<file path="src/rtl/sdram_arb_pkg.sv">
// Shared types and helpers for the SDRAM command-port arbiter.
package sdram_arb_pkg;

  typedef enum logic [0:0] {IDLE, OWN} arb_state_t;

  localparam int ARB_N  = 3;
  localparam int TAG_W  = $clog2(ARB_N);
  localparam int RR_MAX = 16;

  // First requesting index strictly after ptr, wrapping modulo n; ptr if none.
  function automatic int rr_pick(input logic [RR_MAX-1:0] req, input int ptr, input int n);
    int pick;
    int idx;
    logic found;
    pick  = ptr;
    found = 1'b0;
    for (int k = 1; k <= n; k++) begin
      idx = ptr + k;
      if (idx >= n) idx = idx - n;
      if (!found && req[idx]) begin
        pick  = idx;
        found = 1'b1;
      end
    end
    return pick;
  endfunction

endpackage

</file>
<file path="src/rtl/arb_tag_fifo.sv">
// Owner-tag FIFO: remembers which requester issued each outstanding read.
module arb_tag_fifo #(
  parameter int WIDTH = 2,
  parameter int DEPTH = 8
) (
  input  logic             clk,
  input  logic             rst_n,
  input  logic             push,
  input  logic [WIDTH-1:0] push_data,
  input  logic             pop,
  output logic [WIDTH-1:0] pop_data,
  output logic             full,
  output logic             empty
);

  localparam int PTR_W = $clog2(DEPTH);

  logic [WIDTH-1:0] mem [DEPTH];
  logic [PTR_W-1:0] wr_ptr;
  logic [PTR_W-1:0] rd_ptr;
  logic [PTR_W:0]   count;
  logic             do_push;
  logic             do_pop;

  // A pop in the same cycle frees the slot, so a push is allowed even when full.
  assign do_pop  = pop & ~empty;
  assign do_push = push & (~full | do_pop);

  assign full     = (count == (PTR_W+1)'(DEPTH));
  assign empty    = (count == '0);
  assign pop_data = mem[rd_ptr];

  always_ff @(posedge clk or negedge rst_n) begin
    if (!rst_n) begin
      wr_ptr <= '0;
      rd_ptr <= '0;
      count  <= '0;
    end else begin
      if (do_push) wr_ptr <= wr_ptr + 1'b1;
      if (do_pop)  rd_ptr <= rd_ptr + 1'b1;
      case ({do_push, do_pop})
        2'b10:   count <= count + 1'b1;
        2'b01:   count <= count - 1'b1;
        default: count <= count;
      endcase
    end
  end

  always_ff @(posedge clk) begin
    if (do_push) mem[wr_ptr] <= push_data;
  end

endmodule

</file>
<file path="src/rtl/sdram_port_arbiter.sv">
// Round-robin, burst-bounded owner of the SDRAM controller command port.
// Optional ARB_URGENT_EN: camera (requester 0) gets strict priority and cuts other bursts short.
module sdram_port_arbiter
  import sdram_arb_pkg::*;
#(
  parameter int N         = ARB_N,
  parameter int ADDR_W    = 23,
  parameter int DATA_W    = 16,
  parameter int MAX_BURST = 64,
  parameter int TAG_DEPTH = 8
) (
  input  logic                clk,
  input  logic                rst_n,
  input  logic [N-1:0]        iReq,
  input  logic [N-1:0]        iRd,
  input  logic [N-1:0]        iWr,
  input  logic [N*ADDR_W-1:0] iAddr,
  input  logic [N*DATA_W-1:0] iWdata,
  output logic [N-1:0]        oGnt,
  output logic [N-1:0]        oWait,
  output logic [DATA_W-1:0]   oRdata,
  output logic [N-1:0]        oRdValid,
  output logic                oSdramRd,
  output logic                oSdramWr,
  output logic [ADDR_W-1:0]   oSdramAddr,
  output logic [DATA_W-1:0]   oSdramWdata,
  input  logic                iSdramWait,
  input  logic [DATA_W-1:0]   iSdramRdata,
  input  logic                iSdramRdValid,
  output logic                oTagErr
);

  localparam int CNT_W = $clog2(MAX_BURST + 1);

  arb_state_t       state;
  arb_state_t       state_nxt;
  logic [TAG_W-1:0] ptr;
  logic [TAG_W-1:0] ptr_nxt;
  logic [TAG_W-1:0] sel;
  logic [CNT_W-1:0] burst_cnt;
  logic [CNT_W-1:0] cnt_nxt;
  logic [CNT_W-1:0] cnt_inc;
  logic [N-1:0]     gnt;
  logic [N-1:0]     gnt_nxt;

  logic             sdram_rd;
  logic             sdram_wr;
  logic             accepted;
  logic             release_own;
  logic             urgent_cut;

  logic             tag_full;
  logic             fifo_full;
  logic             fifo_empty;
  logic [TAG_W-1:0] tag_out;

  logic [N-1:0]      rd_valid;
  logic [DATA_W-1:0] rdata;
  logic              tag_err;

  assign oGnt        = gnt;
  assign oSdramRd    = sdram_rd;
  assign oSdramWr    = sdram_wr;
  assign oRdValid    = rd_valid;
  assign oRdata      = rdata;
  assign oTagErr     = tag_err;

  // A returning beat in this cycle frees a slot, so it does not count as full.
  assign tag_full = fifo_full & ~iSdramRdValid;
  assign accepted = (sdram_rd | sdram_wr) & ~iSdramWait;
  assign cnt_inc  = burst_cnt + 1'b1;

`ifdef ARB_URGENT_EN
  localparam logic [N-1:0] CAM_MASK = N'(1);
  assign sel        = iReq[0] ? '0
                    : TAG_W'(rr_pick(RR_MAX'(iReq & ~CAM_MASK), int'(ptr), N));
  assign urgent_cut = accepted & iReq[0] & (ptr != '0);
`else
  assign sel        = TAG_W'(rr_pick(RR_MAX'(iReq), int'(ptr), N));
  assign urgent_cut = 1'b0;
`endif

  assign release_own = (~iReq[ptr] & ~accepted)
                     | (accepted & (cnt_inc == CNT_W'(MAX_BURST)))
                     | urgent_cut;

  always_ff @(posedge clk or negedge rst_n) begin
    if (!rst_n) begin
      state     <= IDLE;
      ptr       <= TAG_W'(N - 1);
      burst_cnt <= '0;
      gnt       <= '0;
    end else begin
      state     <= state_nxt;
      ptr       <= ptr_nxt;
      burst_cnt <= cnt_nxt;
      gnt       <= gnt_nxt;
    end
  end

  always_comb begin
    state_nxt = state;
    ptr_nxt   = ptr;
    cnt_nxt   = burst_cnt;
    gnt_nxt   = gnt;
    case (state)
      IDLE: begin
        if (|iReq) begin
          state_nxt    = OWN;
          ptr_nxt      = sel;
          cnt_nxt      = '0;
          gnt_nxt      = '0;
          gnt_nxt[sel] = 1'b1;
        end
      end
      OWN: begin
        if (accepted) cnt_nxt = cnt_inc;
        if (release_own) begin
          state_nxt = IDLE;
          gnt_nxt   = '0;
        end
      end
      default: state_nxt = IDLE;
    endcase
  end

  // With read and write both raised the write goes out and the owner is told to wait.
  always_comb begin
    sdram_rd    = 1'b0;
    sdram_wr    = 1'b0;
    oSdramAddr  = '0;
    oSdramWdata = '0;
    if (state == OWN) begin
      sdram_wr    = iWr[ptr];
      sdram_rd    = iRd[ptr] & ~iWr[ptr] & ~tag_full;
      oSdramAddr  = iAddr[ptr*ADDR_W +: ADDR_W];
      oSdramWdata = iWdata[ptr*DATA_W +: DATA_W];
    end
    for (int i = 0; i < N; i++) begin
      oWait[i] = ~gnt[i] | iSdramWait | (iRd[i] & tag_full) | (gnt[i] & iRd[i] & iWr[i]);
    end
  end

  arb_tag_fifo #(
    .WIDTH (TAG_W),
    .DEPTH (TAG_DEPTH)
  ) u_tag_fifo (
    .clk       (clk),
    .rst_n     (rst_n),
    .push      (sdram_rd & ~iSdramWait),
    .push_data (ptr),
    .pop       (iSdramRdValid),
    .pop_data  (tag_out),
    .full      (fifo_full),
    .empty     (fifo_empty)
  );

  // A beat with no outstanding tag has no destination: flag it and drop it.
  always_ff @(posedge clk or negedge rst_n) begin
    if (!rst_n) begin
      rd_valid <= '0;
      rdata    <= '0;
      tag_err  <= 1'b0;
    end else begin
      rd_valid <= '0;
      if (iSdramRdValid) begin
        if (fifo_empty) begin
          tag_err <= 1'b1;
        end else begin
          rd_valid[tag_out] <= 1'b1;
          rdata             <= iSdramRdata;
        end
      end
    end
  end

endmodule

</file>
<file path="config.mk">
export PLATFORM = ihp-sg13g2
export DESIGN_NAME = sdram_port_arbiter
export DESIGN_NICKNAME = d
export VERILOG_FILES = /design/src/rtl/sdram_arb_pkg.sv /design/src/rtl/arb_tag_fifo.sv /design/src/rtl/sdram_port_arbiter.sv
export SDC_FILE = /design/constraint.sdc
export NUM_CORES = 1
export LEC_CHECK = 0
export ABC_AREA = 1
export BUFFER_PORTS_ARGS = -buffer_cell sg13g2_buf_1
export CELL_PAD_IN_SITES_DETAIL_PLACEMENT = 0
export CELL_PAD_IN_SITES_GLOBAL_PLACEMENT = 1
export CORE_AREA = 35 35 179 182
export CTS_BUF_LIST = sg13g2_buf_8 sg13g2_buf_16
export DETAILED_ROUTE_END_ITERATION = 8
export DIE_AREA = 0 0 214 217
export PLACE_DENSITY = 0.92
export SYNTH_ARGS = -nofsm -noshare
export SYNTH_HDL_FRONTEND = slang
export SYNTH_SLANG_ARGS = --single-unit
</file>
<file path="constraint.sdc">
create_clock -name clk -period 1.6 [get_ports clk]
set_input_delay 0.08 -clock clk [delete_from_list [all_inputs] [get_ports clk]]
set_output_delay 0.08 -clock clk [all_outputs]
set_load 0.01 [all_outputs]
</file>
After elaboration in Yosys (flattened, before gate mapping). Memories as Yosys holds them, arrays and structs flattened. Index checks and enable logic that the tools add are counted.

Bits in registers: 43. Bits in latches: 0. Memory bits (writable): 16. Memory bits (read-only): 0. Input port bits: 146. Output and inout bits: 67. Memories kept: 1.

Add/sub/neg operators: 11. Multiply operators: 1. Divide/modulo/power cells: 0. Order comparisons: 11. Equal/unequal tests: 7. Shift operators: 2. Muxes and demuxes: 45. Bitwise gates (word level): 42. Reduce and logical (&&, ||, !) cells: 14.

Memories: u_tag_fifo.mem (words 8, bits a word 2, read ports 1, clocked after memory_dff 0, wr ports 1, RTL line arb_tag_fifo.sv:18) `logic [WIDTH-1:0] mem [DEPTH];`.

Operator list (number): 32-bit by 6-bit < comparator with 1-bit output (second input constant) (3); 32-bit two-way mux (3); 69-bit by 8-bit variable part select with 23-bit output (1); 48-bit by 7-bit variable part select with 16-bit output (1); 23-bit two-way mux (1); 1-bit two-way mux (19); 1-bit AND (18); 16-bit two-way mux (1); 7-bit two-way mux (2); 7-bit one-hot mux with 2 select lines (1); 1-bit binary-select mux with 4-bit select (3); 3-bit two-way mux (4); 1-bit NOT (12); 1-bit OR (12); 3-bit by 2-bit subtractor with 4-bit output (second input constant) (3); 2-bit AND reduction (5); 3-bit by 2-bit >= comparator with 1-bit output (second input constant) (3); 2-bit by 3-bit < comparator with 1-bit output (second input constant) (3); 4-bit one-hot mux with 2 select lines (1); 7-bit by 1-bit adder with 7-bit output (second input constant) (1); 7-bit == test (second input constant) (1); 2-bit by 5-bit multiplier with 7-bit output (second input constant) (1); 2-bit by 2-bit adder with 3-bit output (second input constant) (2); 3-bit by 1-bit adder with 3-bit output (second input constant) (2); other kinds (19) (30).

Logic depth before layout (Yosys ltp). Gate-level depths: netlist of the first run.

Depth in word-level cells: 19. Depth in mapped cells: 17. Gate-level depth less buffers: 14.

Cells and area by module. Synthesis of the first run repeated with hierarchy kept, for this count alone.

Cell total of the unflattened synthesis: 562. Area total of the unflattened synthesis: 7359.1 um^2.

By module, submodules not included: sdram_port_arbiter (instances 1, cells an instance 396, area an instance 4893.4 um^2, seq. area each 1616.6 um^2); arb_tag_fifo (instances 1, cells an instance 166, area an instance 2465.7 um^2, seq. area each 1273.7 um^2).

Worst setup path before layout of the first run. OpenSTA, ideal clock, no wires.

Path type: flip-flop to flip-flop. Start: reg ptr[1]. End: reg gnt[1], in the netlist oGnt[1]. Setup time: 0.122 ns. Arrival: 1.215 ns. Slack: 0.263 ns. Cell stages (with the launch flop): 16. Buffers on the path: 4. Clock period less this slack: 1.337 ns. Cells stage by stage: dfrbpq_1 -> buf_8 -> nor2_2 -> buf_8 -> inv_8 -> nor2b_2 -> a21oi_2 -> nor2_2 -> nand3_1 -> buf_4 -> nand2_2 -> nand2_2 -> nand3_1 -> and2_1 -> buf_4 -> mux2_1.

Cells in the longest elaborated chain, start to end: 19.

Ends and longest elaborated chain: start, declared (RTL line sdram_port_arbiter.sv:37) `logic [TAG_W-1:0] ptr;`; start signal, assigned (RTL line sdram_port_arbiter.sv:90) `ptr <= TAG_W'(N - 1);`; start signal, assigned (RTL line sdram_port_arbiter.sv:95) `ptr <= ptr_nxt;`; 2-bit by 1-bit adder with 3-bit output (RTL line sdram_arb_pkg.sv:18) `idx = ptr + k;`; 3-bit by 2-bit subtractor with 4-bit output or 3-bit by 2-bit >= comparator with 1-bit output (tied branches) (RTL line sdram_arb_pkg.sv:19) `if (idx >= n) idx = idx - n;`; 32-bit two-way mux (RTL line sdram_arb_pkg.sv:19); 1-bit binary-select mux with 4-bit select (RTL line sdram_arb_pkg.sv:20) `if (!found && req[idx]) begin`; 1-bit two-way mux (not written as such) (2 in series) (RTL line sdram_arb_pkg.sv:20); 1-bit two-way mux (RTL line sdram_arb_pkg.sv:20); 1-bit logical NOT (RTL line sdram_arb_pkg.sv:20); 1-bit logical AND (RTL line sdram_arb_pkg.sv:20); [... 2 more ...]; 1-bit logical AND (RTL line sdram_arb_pkg.sv:20); 2-bit two-way mux (RTL line sdram_arb_pkg.sv:20); 2-bit by 3-bit < comparator with 1-bit output (not written as such) or 2-bit by 1-bit >= comparator with 1-bit output (tied branches) (RTL line sdram_port_arbiter.sv:113) `gnt_nxt[sel] = 1'b1;`; 1-bit logical AND (not written as such) (RTL line sdram_port_arbiter.sv:113); 1-bit two-way mux (not written as such) (RTL line sdram_port_arbiter.sv:113); 1-bit demux with 2-bit select (RTL line sdram_port_arbiter.sv:113); 3-bit two-way mux (RTL line sdram_port_arbiter.sv:108) `if (|iReq) begin`; 3-bit one-hot mux with 2 select lines (RTL line sdram_port_arbiter.sv:106) `case (state)`; end signal, assigned (RTL line sdram_port_arbiter.sv:97) `gnt <= gnt_nxt;`; end, declared (RTL line sdram_port_arbiter.sv:43) `logic [N-1:0] gnt;`.

Parallel ways exist; a longest one is shown, timed or not. The select of a mux whose other input is x is not followed. A chain may end at the register's enable or synchronous reset.

Worst setup path in the final report of the first run.
Start: reg ptr[1]. End: reg u_tag_fifo.count[3].

Cells in the longest elaborated chain, start to end: 10.

Ends and longest elaborated chain: 1-bit binary-select mux with 2-bit select (RTL line sdram_port_arbiter.sv:135) `sdram_rd = iRd[ptr] & ~iWr[ptr] & ~tag_full;`; 1-bit two-way mux (not written as such) (RTL line sdram_port_arbiter.sv:135); 1-bit NOT (RTL line sdram_port_arbiter.sv:135); 1-bit AND * (2 in series) (RTL line sdram_port_arbiter.sv:135); 1-bit two-way mux * (RTL line sdram_port_arbiter.sv:133) `if (state == OWN) begin`; 1-bit AND * (RTL line sdram_port_arbiter.sv:150) `.push (sdram_rd & ~iSdramWait),`; 1-bit AND * (RTL line arb_tag_fifo.sv:27) `assign do_push = push & (~full | do_pop);`; 2-bit by 1-bit == test with 1-bit output or 2-bit == test (tied branches) (RTL line arb_tag_fifo.sv:41) `case ({do_push, do_pop})`; 4-bit one-hot mux with 2 select lines or 2-bit nonzero test (tied branches); end signal, assigned (RTL line arb_tag_fifo.sv:42) `2'b10: count <= count + 1'b1;`; end signal, assigned (RTL line arb_tag_fifo.sv:43) `2'b01: count <= count - 1'b1;`; end signal, assigned (RTL line arb_tag_fifo.sv:44) `default: count <= count;`; end, declared (RTL line arb_tag_fifo.sv:21) `logic [PTR_W:0] count;`.

Every way passes the cells marked *; elsewhere a longest branch is shown, timed or not. The select of a mux whose other input is x is not followed.

==> impl_metrics.csv, run 1 <==
group,metric,value,unit
outcome,outcome,"finished, violations left",
outcome,violations,"max-fanout violations",
clock_tree,cts.sinks,59,
timing,period_share,0.932,
clock_tree,clk_latency,0.29,ns
timing,maxSlewHeadroom,0.903,
timing,period_needed,1.49,ns
yosys,netlist_area,0.00715,sq mm
yosys,synth_cells,530,
flow_run,drv_cap,0,
clock_tree,clk_pin_slew,0.03,ns
min_path,hp-class,"in2async",
floorplanning,taps,0,
detailed_routing,wl_per_cell,29.3,um
floorplanning,die_area,0.0464,sq mm
global_route,antenna_found_initial,0,
detailed_routing,drt_iter0_markers,215,
placed_design,io_buffers,212,
yosys,synth_seq_cells,59,
power_and_ir_drop,p_per_area,785,mW/mm^2
floorplanning,core-area,0.0206,sq mm
detailed_routing,dr_wl_metal4,1010,um
power_and_ir_drop,total_power,7900,uW
clock_tree,clockRootBuffer,"buf_8",
timing,hold_viol_final,0,
yosys,synth-simple-area-share,0.327,
setup_path,crit_path_end_kind,"register",
detailed_routing,vias,4476,
cells_and_area,drive_gt1_frac,0.0742,
clock_tree,htreeDepth,4,
global_route,grt_pass1_wl,34300,um
detailed_routing,vias_per_cell,5.45,
global_route,grt_pass1_vias,4487,
yosys,synth_xor_area_frac,0.0122,
timing,tightest_slew,0.243,ns
timing,worst_slack,0.108,ns
setup_path,cp_common_cell,"nand2_2",
cells_and_area,syn_to_final_growth,40.8,%
clock_tree,cts_buffer_depth,2,
timing,maxSlewViolCount,0,
cells_and_area,final_cell_count_no_fill,822,
detailed_routing,routed_wl,24100,um
setup_path,path_class,"reg2reg",
clock_tree,cts_tree,"done",
power_and_ir_drop,ir_worst_vdd,25.4,mV
timing,setup_violations,0,
detailed_routing,first_pass_iters,4,
cells_and_area,antenna-diode-count,0,
placed_design,placedCellCount,774,
timing,drv_fanout,1,
floorplanning,die_x,214,um
setup_path,worst_path_max_delay_cell,"dfrbpq_1",
global_route,grt_overflow,0,
placed_design,dp.final_hpwl,19700,um
floorplanning,std_cell_rows,38,
yosys,ys_types,29,
floorplanning,die_h,217,um
detailed_routing,wl_metal3,9360,um
setup_path,max_stage_delay,0.21,ns
placed_design,dp_slack,0.0659,ns
power_and_ir_drop,p_leak,0.716,uW
yosys,yosysWarnings,1,
timing,skew,0.00450,ns
yosys,synth_top_area_frac,0.404,
yosys,muxShareOfSynthArea,0.0508,
timing,hold_slack,0.161,ns
yosys,synth_top_area_cell,"dfrbpq_1",
floorplanning,pin_count,213,
timing,clock.fmax,670,MHz
timing,setup_tns,0,ns
yosys,ys_seq_area_frac,0.404,
setup_path,cp_max_fo,5,
yosys,synth_compound_gate_area_share,0.134,
detailed_routing,wl_metal2,13700,um
placed_design,gp_congestion,0.603,
global_route,grt_use_total,0.0672,
yosys,synth_area_leaders,"dfrbpq_1 (40%), nand2b_1 (11%), nand2_1 (8.0%), nand3_1 (8.0%), a21oi_1 (7.1%)",
detailed_routing,drcViolationCount,0,
setup_path,arrival,1.66,ns
setup_path,path_cells,"nor2_2 > buf_8 > inv_8 > nor2b_2 > a21oi_2 > nor2_2 > nand3_1 > buf_1 > nand2_2 > nand2_2 > a21oi_2 > nand2_2 > nand2_1 > nand2b_1 > nor2b_1 > nor2b_1",
yosys,synth_comb_area_leader,"simple AND/OR/NAND/NOR gates",
setup_path,cp_data_required_time,1.77,ns
clock_tree,cts-buffers-inserted,17,
yosys,syn-mean-instance-area,13.5,sq um
floorplanning,start_util,0.347,
cells_and_area,layout_commonest_cell,"buf_1",
setup_path,crit_buf_inv,3,
setup_path,start_kind,"register",
detailed_routing,ant_nets,0,
cells_and_area,most-common-layout-cells,"buf_1 (249), nand2b_1 (85), nand2_1 (79)",
cells_and_area,final_nets,965,
global_route,grt_max_degree,17,
setup_path,cp_top_family,"simple AND/OR/NAND/NOR gates",
==> Yosys cell counts <==
cell      instances
nand2b_1         85
nand2_1          79
nand3_1          63
dfrbpq_1         59
a21oi_1          56
inv_1            34
o21ai_1          34
buf_1            27
nor2_1           21
mux2_1           20
nand2_2           6
a22oi_1           5
nor2_2            5
nor2b_1           5
xnor2_1           5
nor3_1            4
a21oi_2           3
and2_1            3
buf_4             3
a221oi_1          2
buf_8             2
nor2b_2           2
a21o_1            1
buf_2             1
inv_2             1
inv_8             1
nor3_2            1
tiehi             1
xor2_1            1
==> path summary, 6_finish.rpt <==
| check | startpoint | to | slack [ns] | cells past startpoint |
|---|---|---|---|---|
| min in group clk | iReq[2] | state$_DFF_PN0_ | 0.21 | 5 |
| worst min register to register | oTagErr$_DFFE_PN0P_ | oTagErr$_DFFE_PN0P_ | 0.28 | 1 |
| worst max register to register | ptr[1]$_DFFE_PN1P_ | u_tag_fifo.count[3]$_DFFE_PN0P_ | 0.11 | 16 |
| max in group asynchronous | rst_n | u_tag_fifo.wr_ptr[1]$_DFFE_PN0P_ | 1.06 | 3 |
| worst max-delay path | ptr[1]$_DFFE_PN1P_ | u_tag_fifo.count[3]$_DFFE_PN0P_ | 0.11 | 16 |
| worst min-delay path | rst_n | ptr[0]$_DFFE_PN0P_ | 0.16 | 2 |
==> power by group <==
| part | internal, uW | switching, uW | total [uW] |
|---|---|---|---|
| Clock | 1500 | 560 | 2060 |
| Sequential | 2650 | 216 | 2870 |
| Combinational | 1180 | 1790 | 2970 |
| Total | 5340 | 2570 | 7900 |
==> sequential cells by signal (all words and copies together), names as in the netlist <==
signal             cells
state                  1
ptr                    2
burst_cnt              7
oTagErr                1
u_tag_fifo.count       4
u_tag_fifo.mem        16
oRdata                16
oRdValid               3
u_tag_fifo.wr_ptr      3
oGnt                   3
u_tag_fifo.rd_ptr      3
==> metrics by stage <==
| stage | instance area [sq um] | util |
|---|---|---|
| 3_5_place_dp | 8870 | 0.430 |
| 3_3_place_gp | 8870 | 0.430 |
| 2_1_floorplan | 7260 | - |
| 4_1_cts | 9980 | 0.484 |
| 5_1_grt | 10100 | 0.488 |
| 6_report | 10100 | 0.488 |
==> metal layers <==
metal   GRT usage  up-vias  share of wire
Metal1          -     2361              -
Metal2      0.181     1998           0.57
Metal3     0.0942      117           0.39
Metal4    0.00267        0          0.042
Metal5          0        -              0
==> timing repair <==
action,in CTS,in global routing
pin swaps,1,4
endpoints found under the setup margin,20,44
hold buffers,17,0
resized for setup,6,16
endpoints found under the hold margin,17,0
setup buffers,3,6
==> cell families (layout without fill, tap and decap cells) <==
group	Yosys count	after routing
buf+inv	69	346
xor+xnor	6	6
compound gates	101	101
other cells	1	16
flops	59	59
mux	20	20
simple gates	274	274
==> cell type report <==
class | count | area [sq um]
tie cells | 16 | 116
repair buffers | 288 | 2320
multi-input cells | 401 | 3750
fillers | 1259 | 10500
clock inverters | 5 | 27.2
clock buffers | 17 | 749
flip-flops and latches | 59 | 2890
inverters | 36 | 212
No activity file was read; power rests on OpenSTA's default activity.
==> inputs of run 2 (changes only) <==
PLACE_DENSITY = 0.94   (was 0.92)
SYNTH_HIERARCHICAL = 1   (was unset)
==> impl_metrics.csv, run 2 <==
group,metric,value,unit
setup_path,max_stage_delay,0.26,ns
setup_path,start_kind,"register",
min_path,hp-class,"in2async",
timing,hold_viol_final,0,
detailed_routing,vias_per_cell,5.25,
timing,clock.fmax,683,MHz
yosys,netlist_area,0.00736,sq mm
floorplanning,pin_count,213,
outcome,violations,"max-fanout violations",
yosys,synth_seq_cells,59,
floorplanning,die_x,214,um
detailed_routing,ant_nets,0,
power_and_ir_drop,p_leak,0.703,uW
yosys,syn-mean-instance-area,13.1,sq um
floorplanning,std_cell_rows,38,
yosys,synth.most_common_cell,"nand2_1",
cells_and_area,multi_input_area,0.00398,sq mm
timing,setup_tns,0,ns
setup_path,cp_max_fo,8,
clock_tree,htreeDepth,4,
global_route,grt_use_total,0.0679,
yosys,ys_top_cells_by_count,"nand2_1 (102), nand2b_1 (85), nand3_1 (67)",
placed_design,dp.final_hpwl,19800,um
global_route,grt_overflow,0,
yosys,ys_seq_area_frac,0.393,
detailed_routing,first_pass_iters,4,
setup_path,r2r-end,"u_tag_fifo/count[2]$_DFFE_PN0P_",
detailed_routing,drt_iter0_markers,230,
placed_design,dp_slack,0.0574,ns
setup_path,cp_top_family,"buffers and inverters",
yosys,synth_cells,562,
floorplanning,core-area,0.0206,sq mm
setup_path,crit_buf_inv,4,
setup_path,arrival,1.39,ns
clock_tree,clockRootBuffer,"buf_8",
cells_and_area,drive_gt1_frac,0.0767,
timing,setup_violations,0,
setup_path,crit_path_end_kind,"output pin",
cells_and_area,final_nets,1003,
detailed_routing,wl_metal2,12100,um
flow_run,drv_cap,0,
clock_tree,cts.sinks,59,
setup_path,reg2reg_depth,13,
yosys,synth_top_area_frac,0.393,
timing,maxSlewHeadroom,0.902,
cells_and_area,most-common-layout-cells,"buf_1 (251), nand2_1 (102), nand2b_1 (85)",
clock_tree,clk_pin_slew,0.03,ns
detailed_routing,dr_wl_metal4,543,um
setup_path,rrSetupSlack,0.15,ns
setup_path,cp_data_required_time,1.52,ns
cells_and_area,fill_cells,1252,
yosys,synth_comb_area_leader,"simple AND/OR/NAND/NOR gates",
timing,drv_fanout,1,
floorplanning,die_h,217,um
timing,tightest_slew,0.247,ns
yosys,synth_top_area_cell,"dfrbpq_1",
detailed_routing,drcViolationCount,0,
yosys,yosysWarnings,4,
detailed_routing,top_layer,"Metal4",
cells_and_area,syn_to_final_growth,39.8,%
global_route,grt_pass1_wl,34700,um
power_and_ir_drop,p_per_area,789,mW/mm^2
timing,maxSlewViolCount,0,
detailed_routing,routed_wl,23900,um
clock_tree,cts-buffers-inserted,17,
setup_path,path_class,"reg2out",
clock_tree,clk_latency,0.29,ns
floorplanning,taps,0,
setup_path,path_cells,"buf_2 > buf_1 > buf_2 > nand3_1 > a21oi_1 > buf_1",
yosys,synth-simple-area-share,0.379,
global_route,grt_max_degree,17,
timing,worst_slack,0.135,ns
setup_path,r2r_start,"u_tag_fifo/count[3]$_DFFE_PN0P_",
detailed_routing,vias,4513,
yosys,ys_types,26,
clock_tree,cts_tree,"done",
cells_and_area,seqCellArea,0.00289,sq mm
power_and_ir_drop,ir_worst_vdd,12.7,mV
floorplanning,die_area,0.0464,sq mm
placed_design,io_buffers,212,
placed_design,gp_congestion,0.630,
timing,rsz0062_at_grt,"no",
clock_tree,cts_buffer_depth,2,
yosys,synth_ff_type,"dfrbpq_1",
yosys,synth_compound_gate_area_share,0.107,
global_route,grt_pass1_vias,4672,
floorplanning,start_util,0.357,
power_and_ir_drop,total_power,8120,uW
detailed_routing,wl_metal3,11300,um
outcome,outcome,"finished, violations left",
yosys,muxShareOfSynthArea,0.0394,
timing,skew,0.00731,ns
detailed_routing,wl_per_cell,27.8,um
yosys,synth_area_leaders,"dfrbpq_1 (39%), nand2b_1 (10%), nand2_1 (10%), nand3_1 (8.3%), a21oi_1 (6.5%)",
cells_and_area,layout_commonest_cell,"buf_1",
timing,period_needed,1.47,ns
timing,period_share,0.916,
yosys,synth_xor_area_frac,0.0138,
setup_path,worst_path_max_delay_cell,"dfrbpq_1",
cells_and_area,antenna-diode-count,0,
global_route,antenna_found_initial,0,
==> run 2: cell types whose count changed in the layout (fill, tap and decap cells not counted), moves of 3 or more <==
cell     delta
nand2_1    +23
inv_1       +9
nor3_1      +8
nand2_2     +7
nand4_1     +7
o21ai_1     -5
a21oi_2     -4
mux2_1      -4
nand3_1     +4
a22oi_1     -3
nor2_1      -3
nor3_2      +3
==> run 2: per-stage QoR <==
stage | utilization | cells | instance area, sq um | hold WS, ns
after global routing | 0.499 | 860 | 10300 | 0.0472
final | 0.499 | 860 | 10300 | 0.0635
after global placement | 0.444 | 818 | 9160 | 0.274
after CTS | 0.496 | 856 | 10200 | 0.0388
after detailed placement | 0.444 | 818 | 9160 | 0.279
after floorplan | - | 577 | 7470 | 0.177
==> run 2: logic make-up (layout without fill, tap and decap cells) <==
logic type,Yosys count,count (layout)
buffers and inverters,70,353
flip-flops,59,59
AND/OR/NAND/NOR,323,323
multiplexers,16,16
XOR/XNOR,7,7
other,1,16
AO/OA/AOI/OAI,86,86
==> run 2: final cells by class <==
cell class / instances / share of cell area
Timing Repair Buffer: 287 / 0.222
Inverter: 44 / 0.0236
Tie cell: 16 / 0.0113
Clock buffer: 17 / 0.0728
Clock inverter: 5 / 0.00264
Multi-Input combinational cell: 432 / 0.387
Sequential cell: 59 / 0.281
==> run 2: worst max path at each step <==
stage | from | to | slack (ns) | cells after the start
final | ptr[1]$_DFFE_PN1P_ | oSdramWdata[10] | 0.13 | 6
after global routing | ptr[1]$_DFFE_PN1P_ | oSdramAddr[21] | 0.01 | 6
after CTS | ptr[1]$_DFFE_PN1P_ | oSdramAddr[11] | 0.005 | 8
after detailed placement | u_tag_fifo/count[1]$_DFFE_PN0P_ | u_tag_fifo/mem[5][0]$_DFFE_PP_ | 0.06 | 10
after global placement | u_tag_fifo/count[1]$_DFFE_PN0P_ | u_tag_fifo/mem[7][1]$_DFFE_PP_ | 0.13 | 12
after floorplan | u_tag_fifo/count[0]$_DFFE_PN0P_ | u_tag_fifo/count[2]$_DFFE_PN0P_ | 0.22 | 14
==> run 2: metal layers <==
| metal | vias to the layer above | GRT usage |
|---|---|---|
| Metal1 | 2471 | - |
| Metal2 | 1972 | 0.163 |
| Metal3 | 70 | 0.114 |
| Metal4 | 0 | 0 |
| Metal5 | - | 0 |
==> run 2: power by group <==
| group | switching (uW) | total [uW] | internal [uW] |
|---|---|---|---|
| logic | 1880 | 3090 | 1210 |
| registers | 266 | 2990 | 2720 |
| clock network | 544 | 2050 | 1500 |
==> run 2: timing repair <==
action                                 4_1_cts  5_1_grt
pin swaps                                    0        2
setup buffers                                0        4
endpoints found under the hold margin       16        0
cloned                                       0        0
resized for setup                           12       11
hold buffers                                16        0
setup endpoints to repair                   17       36
==> inputs of run 3 (changes only) <==
SETUP_SLACK_MARGIN = 0.2   (was unset)
==> impl_metrics.csv, run 3 (synthesis results as in run 2) <==
group,metric,value,unit
floorplanning,die_h,217,um
global_route,grt_pass1_wl,35200,um
setup_path,crit_path_end_kind,"register",
clock_tree,clk_latency,0.29,ns
global_route,grt_pass1_vias,4740,
setup_path,cp_top_family,"simple AND/OR/NAND/NOR gates",
outcome,violations,"max-fanout violations",
global_route,antenna_found_initial,0,
detailed_routing,drt_iter0_markers,250,
cells_and_area,antenna-diode-count,0,
setup_path,r2r-end,"u_tag_fifo/mem[4][1]$_DFFE_PP_",
setup_path,cp_max_fo,4,
power_and_ir_drop,p_per_area,791,mW/mm^2
clock_tree,clk_pin_slew,0.03,ns
timing,tightest_slew,0.229,ns
setup_path,max_stage_delay,0.19,ns
timing,hold_viol_final,0,
setup_path,worst_path_max_delay_cell,"dfrbpq_2",
min_path,hp-class,"in2async",
floorplanning,std_cell_rows,38,
floorplanning,start_util,0.357,
cells_and_area,layout_commonest_cell,"buf_1",
cells_and_area,fin_util,0.519,
timing,rsz0062_at_grt,"yes",
detailed_routing,vias,4636,
detailed_routing,drcViolationCount,0,
cells_and_area,syn_to_final_growth,45.3,%
cells_and_area,final_nets,1028,
cells_and_area,fin_area,0.0107,sq mm
detailed_routing,first_pass_iters,4,
clock_tree,clockRootBuffer,"buf_8",
timing,period_needed,1.37,ns
placed_design,dp.final_hpwl,19800,um
placed_design,gp_congestion,0.630,
floorplanning,core-area,0.0206,sq mm
flow_run,drv_cap,0,
setup_path,path_class,"reg2reg",
floorplanning,die_area,0.0464,sq mm
floorplanning,taps,0,
floorplanning,die_x,214,um
power_and_ir_drop,ir_worst_vdd,13.3,mV
clock_tree,cts-buffers-inserted,17,
timing,drv_fanout,1,
clock_tree,htreeDepth,4,
global_route,grt_max_degree,17,
setup_path,arrival,1.52,ns
floorplanning,pin_count,213,
timing,maxSlewViolCount,0,
global_route,grt_use_total,0.0688,
timing,period_share,0.855,
placed_design,dpl_cell_area,0.00916,sq mm
setup_path,cp_data_required_time,1.76,ns
power_and_ir_drop,total_power,8460,uW
timing,setup_violations,0,
placed_design,io_buffers,212,
clock_tree,cts_tree,"done",
setup_path,rrSetupSlack,0.23,ns
detailed_routing,routed_wl,24400,um
setup_path,crit_buf_inv,2,
setup_path,path_cells,"inv_2 > nor2_1 > and2_1 > nor2b_2 > nor2_2 > nand2_2 > nor3_2 > nand2_2 > nor2_2 > buf_1 > nand3_1 > o21ai_1",
timing,skew,0.00944,ns
setup_path,reg2reg_depth,12,
outcome,outcome,"finished, violations left",
detailed_routing,ant_nets,0,
cells_and_area,most-common-layout-cells,"buf_1 (256), nand2_1 (97), nand2b_1 (85)",
power_and_ir_drop,p_leak,0.687,uW
cells_and_area,drive_gt1_frac,0.118,
timing,clock.fmax,731,MHz
detailed_routing,wl_per_cell,27.6,um
clock_tree,cts.sinks,59,
setup_path,r2r_start,"u_tag_fifo/count[3]$_DFFE_PN0P_",
timing,maxSlewHeadroom,0.909,
clock_tree,cts_buffer_depth,2,
timing,hold_slack,0.0597,ns
setup_path,start_kind,"register",
timing,setup_tns,0,ns
global_route,grt_overflow,0,
detailed_routing,vias_per_cell,5.24,
run 3: per-layer routing:
metal,up-vias,GRT usage,wire [um]
Metal5,-,0,0
Metal4,0,0,396
Metal3,57,0.115,11300
Metal2,2061,0.165,12700
Metal1,2518,-,-
run 3: power by group:
part	internal (uW)	switching, uW
logic	1450	1980
clock network	1500	548
registers	2730	257
total	5680	2780
run 3: area by class of cell:
type / instances / area [sq um]
multi-input cells: 432 / 4030
clock inverters: 5 / 27.2
clock buffers: 17 / 749
tie cells: 16 / 116
fillers: 1221 / 9920
flip-flops and latches: 59 / 2900
repair buffers: 312 / 2630
inverters: 44 / 249
run 3: how the worst max path moves through the flow:
| stage | startpoint | to | slack, ns | cells after the start |
|---|---|---|---|---|
| after CTS | ptr[0]$_DFFE_PN0P_ | oSdramAddr[11] | 0.20 | 8 |
| after floorplan | u_tag_fifo/count[0]$_DFFE_PN0P_ | u_tag_fifo/count[2]$_DFFE_PN0P_ | 0.22 | 14 |
| after detailed placement | u_tag_fifo/count[1]$_DFFE_PN0P_ | u_tag_fifo/mem[5][0]$_DFFE_PP_ | 0.06 | 10 |
| after global placement | u_tag_fifo/count[1]$_DFFE_PN0P_ | u_tag_fifo/mem[7][1]$_DFFE_PP_ | 0.13 | 12 |
| final | u_tag_fifo/count[3]$_DFFE_PN0P_ | u_tag_fifo/mem[4][1]$_DFFE_PP_ | 0.23 | 12 |
| after global routing | ptr[0]$_DFFE_PN0P_ | oSdramWdata[12] | 0.15 | 8 |
run 3: per-stage QoR:
step / worst slack [ns] / cells
global route: 0.150 / 885
floorplan: 0.220 / 577
detailed placement: 0.0574 / 818
CTS: 0.202 / 864
global placement: 0.130 / 818
finish: 0.233 / 885
run 3: repair_timing:
| action | in CTS | in global routing |
|---|---|---|
| setup buffers | 8 | 21 |
| resized for setup | 45 | 27 |
| setup endpoints to repair | 51 | 66 |
| pin swaps | 7 | 13 |
| hold buffers | 16 | 0 |
| endpoints found under the hold margin | 16 | 0 |
